--- src/rtl/pkg_tpu.sv ---
// Shared TPU scalar-unit types: hazard table depth, lane count, issue numbers
// and the commit-table row layout used by the vector commit controller.
package pkg_tpu;

    localparam int NUM_ENTRY_HAZARD   = 8;
    localparam int WIDTH_ENTRY_HAZARD = $clog2(NUM_ENTRY_HAZARD);
    localparam int NUM_LANE           = 16;

    typedef logic [WIDTH_ENTRY_HAZARD-1:0] issue_no_t;
    typedef logic [NUM_LANE-1:0]           lane_mask_t;

    // One row of the in-order commit table.
    typedef struct packed {
        logic       v;
        issue_no_t  issue_no;
        logic       commit;
        lane_mask_t en_lane;
        lane_mask_t en_commit;
    } commit_tab_v;

    // A row is complete once every participating lane has committed.
    function automatic logic row_complete(input logic v, input lane_mask_t en_lane,
                                          input lane_mask_t en_commit);
        return v & (&(en_commit | ~en_lane));
    endfunction

endpackage

--- src/rtl/vcommit_entry.sv ---
// One commit-table row: written at grant, accumulates legal lane commits,
// cleared on retire. The complete flag is combinational from the stored row.
module vcommit_entry
    import pkg_tpu::*;
#(
    parameter int NUM_LANES = NUM_LANE,
    parameter int VEC_W     = WIDTH_ENTRY_HAZARD
) (
    input  logic                 gclk,
    input  logic                 grst_n,
    input  logic                 alloc,
    input  logic [VEC_W-1:0]     alloc_no,
    input  logic [NUM_LANES-1:0] alloc_mask,
    input  logic [NUM_LANES-1:0] commit_set,
    input  logic                 clr,
    output logic                 v,
    output logic [VEC_W-1:0]     issue_no,
    output logic [NUM_LANES-1:0] en_lane,
    output logic                 complete
);

    logic [NUM_LANES-1:0] en_commit;

    // Row state: allocation wins, then retire clear, then commit accumulation.
    // Allocation and clear never coincide on one slot since full blocks grant.
    always_ff @(posedge gclk or negedge grst_n) begin
        if (!grst_n) begin
            v         <= 1'b0;
            issue_no  <= '0;
            en_lane   <= '0;
            en_commit <= '0;
        end else if (alloc) begin
            v         <= 1'b1;
            issue_no  <= alloc_no;
            en_lane   <= alloc_mask;
            en_commit <= '0;
        end else if (clr) begin
            v         <= 1'b0;
            en_commit <= '0;
        end else begin
            en_commit <= en_commit | commit_set;
        end
    end

    // Lanes not participating count as already committed, so an empty mask
    // completes as soon as the row is written.
    always_comb begin
        complete = v & (&(en_commit | ~en_lane));
    end

endmodule

--- src/rtl/vcommit_ctrl.sv ---
// In-order commit controller for vector commands.
// Allocates issue numbers at the tail, collects per-lane commit pulses into
// the addressed rows and retires the head row once all its lanes committed.
// Build option: define VCOMMIT_ERR_CHECK_EN to detect illegal commits (sticky
// O_Err) and to flag issue requests made while the table is full.
module vcommit_ctrl #(
    parameter int NUM_ENTRY   = pkg_tpu::NUM_ENTRY_HAZARD,
    parameter int NUM_LANE    = pkg_tpu::NUM_LANE,
    parameter int WIDTH_ENTRY = $clog2(NUM_ENTRY)
) (
    input  logic                            clock,
    input  logic                            reset,
    input  logic                            I_Req_Issue,
    input  logic [NUM_LANE-1:0]             I_En_Lane,
    output logic                            O_Grant,
    output logic [WIDTH_ENTRY-1:0]          O_Issue_No,
    input  logic [NUM_LANE-1:0]             I_Commit,
    input  logic [NUM_LANE*WIDTH_ENTRY-1:0] I_Commit_No,
    output logic                            O_Retire,
    output logic [WIDTH_ENTRY-1:0]          O_Retire_No,
    output logic                            O_Full,
    output logic                            O_Empty,
    output logic [WIDTH_ENTRY:0]            O_Num_Active,
    output logic                            O_Err
);

    // Head/tail carry one extra wrap bit to tell full from empty.
    logic [WIDTH_ENTRY:0]   head, tail;
    logic [WIDTH_ENTRY-1:0] head_idx, tail_idx;
    logic                   retire_now;

    logic [NUM_ENTRY-1:0]                  row_v;
    logic [NUM_ENTRY-1:0]                  row_cmp;
    logic [NUM_ENTRY-1:0][WIDTH_ENTRY-1:0] row_no;
    logic [NUM_ENTRY-1:0][NUM_LANE-1:0]    row_en;
    logic [NUM_ENTRY-1:0][NUM_LANE-1:0]    commit_hit;
    logic [NUM_ENTRY-1:0][NUM_LANE-1:0]    commit_set;
    logic [NUM_ENTRY-1:0]                  row_alloc;
    logic [NUM_ENTRY-1:0]                  row_clr;

    assign head_idx = head[WIDTH_ENTRY-1:0];
    assign tail_idx = tail[WIDTH_ENTRY-1:0];

    // Occupancy flags and grant, all from pre-edge pointers (no retire bypass).
    always_comb begin
        O_Full       = (head ^ tail) == {1'b1, {WIDTH_ENTRY{1'b0}}};
        O_Empty      = head == tail;
        O_Num_Active = tail - head;
        O_Grant      = I_Req_Issue & ~O_Full;
        O_Issue_No   = tail_idx;
        retire_now   = row_cmp[head_idx];
    end

    // Commit decode: each lane addresses one row; only rows that are valid and
    // enabled for that lane accept it, everything else leaves the table alone.
    always_comb begin
        commit_hit = '0;
        commit_set = '0;
        for (int r = 0; r < NUM_ENTRY; r++) begin
            for (int k = 0; k < NUM_LANE; k++) begin
                commit_hit[r][k] = I_Commit[k] &&
                    (I_Commit_No[k*WIDTH_ENTRY +: WIDTH_ENTRY] == WIDTH_ENTRY'(r));
            end
            commit_set[r] = commit_hit[r] & row_en[r] & {NUM_LANE{row_v[r]}};
        end
    end

    // Per-row write strobes: grant writes the tail slot, retire clears the head.
    always_comb begin
        row_alloc = '0;
        row_clr   = '0;
        row_alloc[tail_idx] = O_Grant;
        row_clr[head_idx]   = retire_now;
    end

    for (genvar r = 0; r < NUM_ENTRY; r++) begin : g_row
        vcommit_entry #(
            .NUM_LANES (NUM_LANE),
            .VEC_W     (WIDTH_ENTRY)
        ) u_entry (
            .gclk       (clock),
            .grst_n     (reset),
            .alloc      (row_alloc[r]),
            .alloc_no   (tail_idx),
            .alloc_mask (I_En_Lane),
            .commit_set (commit_set[r]),
            .clr        (row_clr[r]),
            .v          (row_v[r]),
            .issue_no   (row_no[r]),
            .en_lane    (row_en[r]),
            .complete   (row_cmp[r])
        );
    end

    // Pointer advance and the registered retire pulse / number.
    always_ff @(posedge clock or negedge reset) begin
        if (!reset) begin
            head        <= '0;
            tail        <= '0;
            O_Retire    <= 1'b0;
            O_Retire_No <= '0;
        end else begin
            if (O_Grant)    tail <= tail + 1'b1;
            if (retire_now) head <= head + 1'b1;
            O_Retire <= retire_now;
            if (retire_now) O_Retire_No <= row_no[head_idx];
        end
    end

`ifdef VCOMMIT_ERR_CHECK_EN
    logic commit_illegal;

    // A lane pulse that no row accepted is an illegal commit.
    always_comb begin
        commit_illegal = |(commit_hit & ~commit_set);
    end

    // Sticky error flag, cleared only by reset.
    always_ff @(posedge clock or negedge reset) begin
        if (!reset) O_Err <= 1'b0;
        else if (commit_illegal) O_Err <= 1'b1;
    end

    a_no_req_when_full: assert property (@(posedge clock) disable iff (!reset)
        !(I_Req_Issue && O_Full))
        else $error("vcommit_ctrl: issue request while table full");
`else
    assign O_Err = 1'b0;
`endif

endmodule

--- config.mk ---
export PLATFORM = asap7
export DESIGN_NAME = vcommit_ctrl
export DESIGN_NICKNAME = d
export VERILOG_FILES = /design/src/rtl/pkg_tpu.sv /design/src/rtl/vcommit_entry.sv /design/src/rtl/vcommit_ctrl.sv
export SDC_FILE = /design/constraint.sdc
export NUM_CORES = 1
export LEC_CHECK = 0
export BUFFER_PORTS_ARGS = -buffer_cell BUFx2_ASAP7_75t_R
export CAP_MARGIN = 20
export CORE_MARGIN = 1.5
export CORE_UTILIZATION = 55
export CORNER = TC
export CTS_CLUSTER_DIAMETER = 5
export DETAILED_ROUTE_END_ITERATION = 10
export PLACE_DENSITY = 0.75
export SKIP_LAST_GASP = 1
export SLEW_MARGIN = 25
export SYNTH_ARGS = -nofsm -noshare
export SYNTH_HDL_FRONTEND = slang
export SYNTH_HIERARCHICAL = 1
export SYNTH_MINIMUM_KEEP_SIZE = 0
export SYNTH_SLANG_ARGS = --single-unit
--- constraint.sdc ---
# times in ps, capacitances in fF
create_clock -name clock -period 530 [get_ports clock]
set_input_delay 106 -clock clock [delete_from_list [all_inputs] [get_ports clock]]
set_output_delay 106 -clock clock [all_outputs]
set_load 0.5 [all_outputs]
==> flow_summary.toml, run 1 <==
[pwr]
power.leakage_nw = 171.0
power_density_nw_per_um2 = 11640
ir_drop_uv = 3188

[floorplanning]
initial_utilization_pct = 55.72
dieArea_sq_um = 525.3
ios = 98
die-width_microns = 22.92
die_h_microns = 22.92
num_rows = 73
coreArea_sq_um = 391.7

[critical_path]
critical_path.most_common_cell = "MAJx2"
path_cells = "BUFx3, INVx2, NAND2x1, MAJx2, MAJx2, XOR2x2, BUFx2"
path_delay_family = "buffers and inverters"
cp-start-kind = "flip-flop"
crit_slowest_cell = "DFFASRHQNx1"
required_ps = 424
cp.buffers_inverters = 3
critical-path-max-stage-delay_ps = 64
crit_type = "reg -> out"
path_max_fanout = 16
crit_path_end_kind = "output port"
critPathArrivalTime_ps = 375

[yosys]
yosys.area.top_type = "DFFASRHQNx1"
synth_comb_area_leader = "simple AND/OR/NAND/NOR gates"
synth_compound_area_share_pct = 18.07
ys_warn_count = 40
synth.distinct_cells = 36
synth_area_sq_um = 218.2
synthAdderAreaFrac_pct = 0.2138
netlist_top_cells_area = "DFFASRHQNx1 (52%), AND2x2 (7.3%), OA21x2 (6.8%), AO21x1 (6.1%), INVx1 (5.8%)"
yosysTopAreaCellShare_pct = 52.11
postSynthAreaPerCell_sq_um = 0.1420
synth-xor-area-share_pct = 0.9621
synthCells = 1537
yosys_register_bits = 300
synth-seq-area-share_pct = 52.11
synth-simple-area-share_pct = 18.35

[sta]
report.final.slew_viol_count = 0
min_period_over_period_pct = 90.81
fin_tns_setup_ps = 0
hold_viol_final = 0
fmax_ghz = 2.078
finalClockSkew_ps = 8.376
worstMarginPinSlew_ps = 203.0
holdWs_ps = 24.23
post-route-min-period_ps = 481.3
rsz0062_at_grt = "no"
finalSetupViolations = 0
slew_headroom_pct = 36.56

[placed_design]
hpwl_microns = 4119
placed_area_sq_um = 239.3
gp_congestion = 0.6084
io_buffers = 96

[clock_network]
clkTransAtPathRegs_ps = 15
cts_made_buffers = 42
tritoncts = "done"
cts_max_level = 2
cts_sinks = 300
cts_resized = 0
cts_hold_buf = 0
cts_buffer_depth = 3
cts_setup_buffers = 0
cts_root_buffer = "BUFx4"
clk_latency_ps = 102

[detailed_routing]
viasPerCell = 7.750
wl_microns = 5930
drcViolationCount = 0
routedWlPerCell_microns = 2.812
drtPass1Iterations = 4
drtIter0Drc = 406
vias = 16344
drtAntennaViolNets = 0

[run_status]
status = "finished clean"

[final_layout]
layout.nets = 2016
syn2layout_area_growth_pct = 15.39
diodes = 0
design_area_sq_um = 251.8
multi_input_area_sq_um = 82.06
nFillCells = 2118
regArea_sq_um = 113.7
layout-drive-gt1-share_pct = 31.79

[global_routing]
grt_use_total_pct = 13.23
use_m4_pct = 3.910
overflow = 0
grt_max_degree = 113
grt_first_pass_wirelength_microns = 8605
grt_pass1_vias = 14279
grt_busiest_layer = "M2"
m2_usage_pct = 29.68
use_m3_pct = 27.98

[worst_hold_path]
hold_path_class = "in -> async"

[job]
max-cap-violations = 0
==> final cells by class <==
cell class                      instances  area share (%)
Clock inverter                         10          0.3300
Tie cell                              301           5.228
Inverter                              360           6.722
Clock buffer                           65           4.250
Sequential cell                       300           45.16
Tap cell                              146           1.691
Multi-Input combinational cell        806           32.59
Timing Repair Buffer                  121           4.030
==> per-layer routing <==
layer | wire [microns] | up-vias
M1 | - | 5585
M2 | 1828 | 9068
M3 | 3026 | 1536
M4 | 880 | 155
M5 | 194 | 0
M6 | 0 | 0
M7 | 0 | -
==> cell usage after synthesis (all sizes together) <==
master and n:
INV 360, DFFASRHQN 300, AND2 182, AO21 153
OA21 145, AND5 96, BUF 61, AO22 54
AND4 34, NOR2 27, NAND2 22, AND3 20
OR3 10, NOR3 9, OR4 9, TIEHI 9
AO222 8, OAI21 8, XNOR2 8, XOR2 5
AO32 3, AOI21 3, AOI221 3, OA211 3
MAJ 2, AOI211 1, FA 1, TIELO 1
==> per-stage QoR <==
step | std cells | total power, mW | setup WS [ps] | utilization, %
2_1_floorplan | 1828 | 2.048 | 135.7 | -
3_3_place_gp | 2031 | 2.246 | 92.66 | 61.10
3_5_place_dp | 2031 | 2.261 | 87.88 | 61.10
4_1_cts | 2106 | 2.910 | 46.79 | 64.05
5_1_grt | 2109 | 3.006 | 34.61 | 64.29
6_report | 2109 | 2.932 | 48.72 | 64.29
==> kinds of logic after synthesis <==
group,after synthesis
buffers and inverters,421
AND/OR/NAND/NOR,409
AO/OA/AOI/OAI,381
flip-flops,300
XOR/XNOR,13
other,10
adder cells (fa/ha/maj),3
==> worst paths after layout <==
| path | startpoint | to | slack [ps] | depth (start not counted) |
|---|---|---|---|---|
| worst max-delay path | head[0] | O_Num_Active[3] | 49 | 7 |
| worst min-delay path | reset | g_row[3].u_entry/en_commit[8] | 24 | 2 |
| worst max register to register | g_row[1].u_entry/en_lane[15] | g_row[0].u_entry/en_commit[12] | 75 | 11 |
| worst min register to register | g_row[7].u_entry/v | g_row[7].u_entry/v | 62 | 1 |
| max in group asynchronous | reset | head[3] | 342 | 4 |
| min in group clock | I_En_Lane[15] | g_row[7].u_entry/en_lane[15] | 41 | 2 |
==> report_power, final <==
group	leakage (nW)	switching (mW)	internal [mW]	total, mW
Clock	15.5	0.265	0.393	0.658
Sequential	49.5	0.147	1.01	1.16
Combinational	106	0.593	0.523	1.12
Total	171	1.01	1.93	2.93
==> cell usage in the layout (no fill, tap or decap), drive strengths merged, types with 10 or more instances in the layout <==
cell and n:
AO21 153, OA21 145, DFFASRHQN 300, BUF 186, AND5 96, INV 370
AO22 54, OR3 10, TIEHI 300, NAND2 22, AND4 34, AND2 182
NOR2 27, AND3 20
==> flip-flops by register name, indices dropped and copies added, names as in the netlist <==
signal                   count
g_row.u_entry/en_commit    128
tail                         4
O_Retire_No                  3
g_row.u_entry/v              8
g_row.u_entry/issue_no      24
O_Retire                     1
head                         4
g_row.u_entry/en_lane      128
Note: power is estimated with default switching activity, not from simulation.
==> run 2, diff against run 1 <==
- CELL_PAD_IN_SITES_DETAIL_PLACEMENT: default -> 1
- CELL_PAD_IN_SITES_GLOBAL_PLACEMENT: default -> 2
- CORE_UTILIZATION: 55 -> 38
- GPL_ROUTABILITY_DRIVEN: default -> 1
- PLACE_DENSITY: 0.75 -> default
- PLACE_DENSITY_LB_ADDON: default -> 0.1
- clock period: 530 -> 395 ps (I/O delays scaled with it)
==> flow_summary.toml, run 2 (synthesized netlist as in run 1, its figures left out) <==
[final_layout]
final_cell_mix = "DFFASRHQNx1 (300), TIEHIx1 (300), INVx1 (285)"
layout-drive-gt1-share_pct = 34.61
finalNonFillerCells = 2213
layout.nets = 2078
diodes = 0
largest_registers = "g_row.u_entry/en_commit: 128 flops, g_row.u_entry/en_lane: 128 flops, g_row.u_entry/issue_no: 24 flops"
syn2layout_area_growth_pct = 23.22
design_area_sq_um = 268.9

[critical_path]
path_max_fanout = 2
required_ps = 316
cp-start-kind = "flip-flop"
crit_type = "reg -> out"
critPathArrivalTime_ps = 314
crit_path_end_kind = "output port"

[global_routing]
overflow = 0
grt_use_total_pct = 11.12
grt_first_pass_wirelength_microns = 9793
grt_max_degree = 81
grt_pass1_vias = 15214

[job]
max-cap-violations = 0

[pwr]
ir_drop_uv = 4503
internal_power_mw = 3.281
power.leakage_nw = 199.1
power_density_nw_per_um2 = 17840
p_sw_mw = 1.517
total_power_mw = 4.798
netSwitchingFraction_pct = 31.61
seq_power_share_pct = 32.3
clkPwrFrac_pct = 34.9
pwr-share-comb_pct = 32.9

[sta]
report.final.slew_viol_count = 0
setup_ws_ps = 2.043
finalClockSkew_ps = 12.10
slew_headroom_pct = 49.84
rsz0062_at_grt = "yes"
worstMarginPinSlew_ps = 160.5
hold_viol_final = 0
finalSetupViolations = 0
fmax_ghz = 2.545
min_period_over_period_pct = 99.48
fin_tns_setup_ps = 0
post-route-min-period_ps = 393.0

[floorplanning]
initial_utilization_pct = 38.40
coreArea_sq_um = 568.4
die-width_microns = 26.96
num_rows = 88
ios = 98
die_h_microns = 26.96
dieArea_sq_um = 727.1

[run_status]
status = "finished clean"

[placed_design]
place_ws_ps = 7.452
dp_cells = 2099
placed_area_sq_um = 243.7
hpwl_microns = 4931
gp_congestion = 0.6010
io_buffers = 96

[clock_network]
tritoncts = "done"
clkTransAtPathRegs_ps = 11
clk_latency_ps = 103
cts_sinks = 300
cts_max_level = 2
cts_made_buffers = 55
cts_buffer_depth = 3
cts_root_buffer = "BUFx8"

[worst_hold_path]
hold_path_class = "in -> async"

[detailed_routing]
drtPass1Iterations = 4
viasPerCell = 7.502
dr_wl_m3_microns = 3494
drtIter0Drc = 342
drcViolationCount = 0
drtAntennaViolNets = 0
vias = 16601
m2_length_microns = 2595
routedWlPerCell_microns = 3.089
m4_length_microns = 556
wl_microns = 6835
## run 2: power by group through the flow
stage	Clock (mW)	Combinational (mW)	Sequential, mW
5_1_grt	1.72	1.65	1.57
3_5_place_dp	0	1.52	1.56
4_1_cts	1.68	1.56	1.55
3_3_place_gp	0	1.51	1.56
2_1_floorplan	0	1.21	1.53
6_report	1.67	1.58	1.55
## run 2: worst paths after layout
| check | end | from | cells after the start | slack [ps] |
|---|---|---|---|---|
| worst max-delay path | O_Num_Active[3] | head[0] | 7 | 2 |
| worst min-delay path | g_row[7].u_entry/en_lane[12] | reset | 3 | 14 |
| worst max register to register | g_row[1].u_entry/en_lane[0] | head[0] | 9 | 8 |
| worst min register to register | g_row[5].u_entry/v | g_row[5].u_entry/v | 1 | 60 |
| max in group asynchronous | g_row[6].u_entry/en_lane[2] | reset | 4 | 226 |
| min in group clock | g_row[4].u_entry/en_lane[15] | I_En_Lane[15] | 2 | 23 |
## run 2: what timing repair did
action / in CTS / in global routing
pin swaps: 0 / 5
hold buffers: 1 / 1
cloned: 1 / 1
hold endpoints to repair: 58 / 7
gates resized for setup: 15 / 8
setup buffers: 7 / 3
setup endpoints to repair: 8 / 20
## run 2: critical path: stages (launching register included)
cell	delay [ps]
DFFASRHQNx1	64
BUFx6f	26
INVx5	8
NAND2x2	10
MAJx2	28
MAJx2	28
XOR2x2	33
BUFx3	16
## run 2: layout make-up
cell class | count | area [sq um]
timing repair buffer | 170 | 14.22
inverter | 360 | 17.01
multi-input combinational | 806 | 82.32
clock buffer | 80 | 21.46
sequential | 300 | 113.7
fill | 3658 | 299.5
clock inverter | 20 | 1.866
tap | 176 | 5.132
tie | 301 | 13.17
## run 2: layer usage
layer	global-route usage, %	vias up	share of wire [%]
M7	0	-	0
M6	0	0	0
M5	2.361	0	2.8
M4	2.396	165	8.1
M3	23.96	967	51
M2	25.23	9748	38
M1	-	5721	-
## run 2: metrics by stage
stage	utilization [%]	hold slack, ps
4_1_cts	47.19	1.531
5_1_grt	47.31	14.70
6_report	47.31	14.11
2_1_floorplan	-	57.84
3_3_place_gp	42.88	60.21
3_5_place_dp	42.88	60.49
==> run 3, diff against run 2 <==
- BUFFER_PORTS_ARGS: -buffer_cell BUFx2_ASAP7_75t_R -> default
- CORE_UTILIZATION: 38 -> 39
- DONT_BUFFER_PORTS: default -> 1
==> flow_summary.toml, run 3 (synthesized netlist as in run 1, its figures left out) <==
[detailed_routing]
wl_microns = 7171
drtAntennaViolNets = 0
drtPass1Iterations = 4
m2_length_microns = 2644
viasPerCell = 7.681
vias = 16775
drtIter0Drc = 462
routedWlPerCell_microns = 3.283
dr_wl_m3_microns = 3584
m4_length_microns = 630
drcViolationCount = 0

[sta]
report.final.slew_viol_count = 0
setup_ws_ps = 6.452
finalSetupViolations = 0
slew_headroom_pct = 7.078
post-route-min-period_ps = 388.5
worstMarginPinSlew_ps = 297.3
fmax_ghz = 2.574
holdWs_ps = 5.551
hold_viol_final = 0
rsz0062_at_grt = "yes"
min_period_over_period_pct = 98.37
finalClockSkew_ps = 11.42

[clock_network]
clkTransAtPathRegs_ps = 11
tritoncts = "done"
cts_root_buffer = "BUFx8"
cts_sinks = 300
cts_buffer_depth = 3
cts_made_buffers = 52
clk_latency_ps = 103
cts_max_level = 2

[global_routing]
grt_pass1_vias = 14920
grt_use_total_pct = 11.69
overflow = 0
grt_first_pass_wirelength_microns = 9812
grt_max_degree = 143

[final_layout]
largest_registers = "g_row.u_entry/en_commit: 128 flops, g_row.u_entry/en_lane: 128 flops, g_row.u_entry/issue_no: 24 flops"
diodes = 0
finalNonFillerCells = 2184
layout.nets = 2050
regArea_sq_um = 113.7
layout-drive-gt1-share_pct = 33.78
final_cell_mix = "DFFASRHQNx1 (300), TIEHIx1 (300), INVx1 (286)"
multi_input_area_sq_um = 82.45
fin_util_pct = 48.24
nFillCells = 3578
syn2layout_area_growth_pct = 22.53

[job]
max-cap-violations = 0

[placed_design]
io_buffers = 0
hpwl_microns = 4904
dp_cells = 1999
place_ws_ps = 10.00
gp_congestion = 0.5998

[floorplanning]
initial_utilization_pct = 39.37
die_h_microns = 26.66
ios = 98
dieArea_sq_um = 710.5
die-width_microns = 26.66
num_rows = 87
coreArea_sq_um = 554.3

[critical_path]
cp-start-kind = "flip-flop"
crit_path_end_kind = "flip-flop"
path_max_fanout = 8
critPathArrivalTime_ps = 476
crit_type = "reg -> reg"
required_ps = 482

[pwr]
power_density_nw_per_um2 = 17510
power.leakage_nw = 196.7
total_power_mw = 4.681
ir_drop_uv = 4202

[worst_hold_path]
hold_path_class = "in -> async"

[run_status]
status = "finished clean"
run 3: layout make-up:
class                      count  share of cell area, %
timing repair buffer         145                  4.995
inverter                     360                  6.358
clock inverter                30                  1.429
multi-input combinational    806                  30.83
sequential                   300                  42.53
clock buffer                  68                  7.034
tap                          174                  1.897
tie                          301                  4.924
run 3: where the power goes:
part,switching [mW],internal [mW],leakage [nW]
Combinational,0.803,0.744,114
Clock,0.547,1.04,33.1
Sequential,0.187,1.36,49.5
Total,1.54,3.15,197
run 3: worst max-delay path: stages (launching register included):
cell and delay [ps]:
DFFASRHQNx1 62, INVx2 11, AO22x1 33, OR4x1 51, NOR3x1 19, INVx1 13, OA211x2 33, OR3x1 38
NAND2x2 18, AND3x4 31, NOR2x2 14, BUFx4f 28, OA21x2 19
run 3: metal layers:
metal	part of all wire [%]	up-vias	track usage [%]
M1	-	5665	-
M2	37	9883	25.71
M3	50	1038	24.47
M4	8.8	189	3.116
M5	4.4	0	3.785
M6	0	0	0
M7	0	-	0
run 3: final timing paths:
path | slack [ps] | cells after the start | from | endpoint
hold / removal | 6 | 3 | reset | O_Retire
setup / recovery | 6 | 12 | g_row[3].u_entry/en_lane[15] | g_row[0].u_entry/en_commit[1]
max in group asynchronous | 121 | 6 | reset | g_row[6].u_entry/en_lane[1]
hold reg to reg | 60 | 1 | g_row[3].u_entry/v | g_row[3].u_entry/v
setup reg to reg | 6 | 12 | g_row[3].u_entry/en_lane[15] | g_row[0].u_entry/en_commit[1]
min in group clock | 6 | 2 | I_Commit_No[18] | g_row[3].u_entry/en_commit[6]
run 3: metrics by stage:
step | setup TNS [ps] | instance area (sq um)
finish | 0 | 267.4
global route | -3.503 | 267.4
CTS | -10.79 | 263.4
detailed placement | 0 | 237.2
global placement | 0 | 236.4
floorplan | 0 | 231.0
run 3: repair_timing:
item / in CTS / in global routing
endpoints found under the setup margin: 3 / 24
hold endpoints to repair: 197 / 45
pin swaps: 0 / 6
setup buffers: 2 / 7
cloned: 0 / 1
hold buffers: 45 / 31
resized for setup: 5 / 19
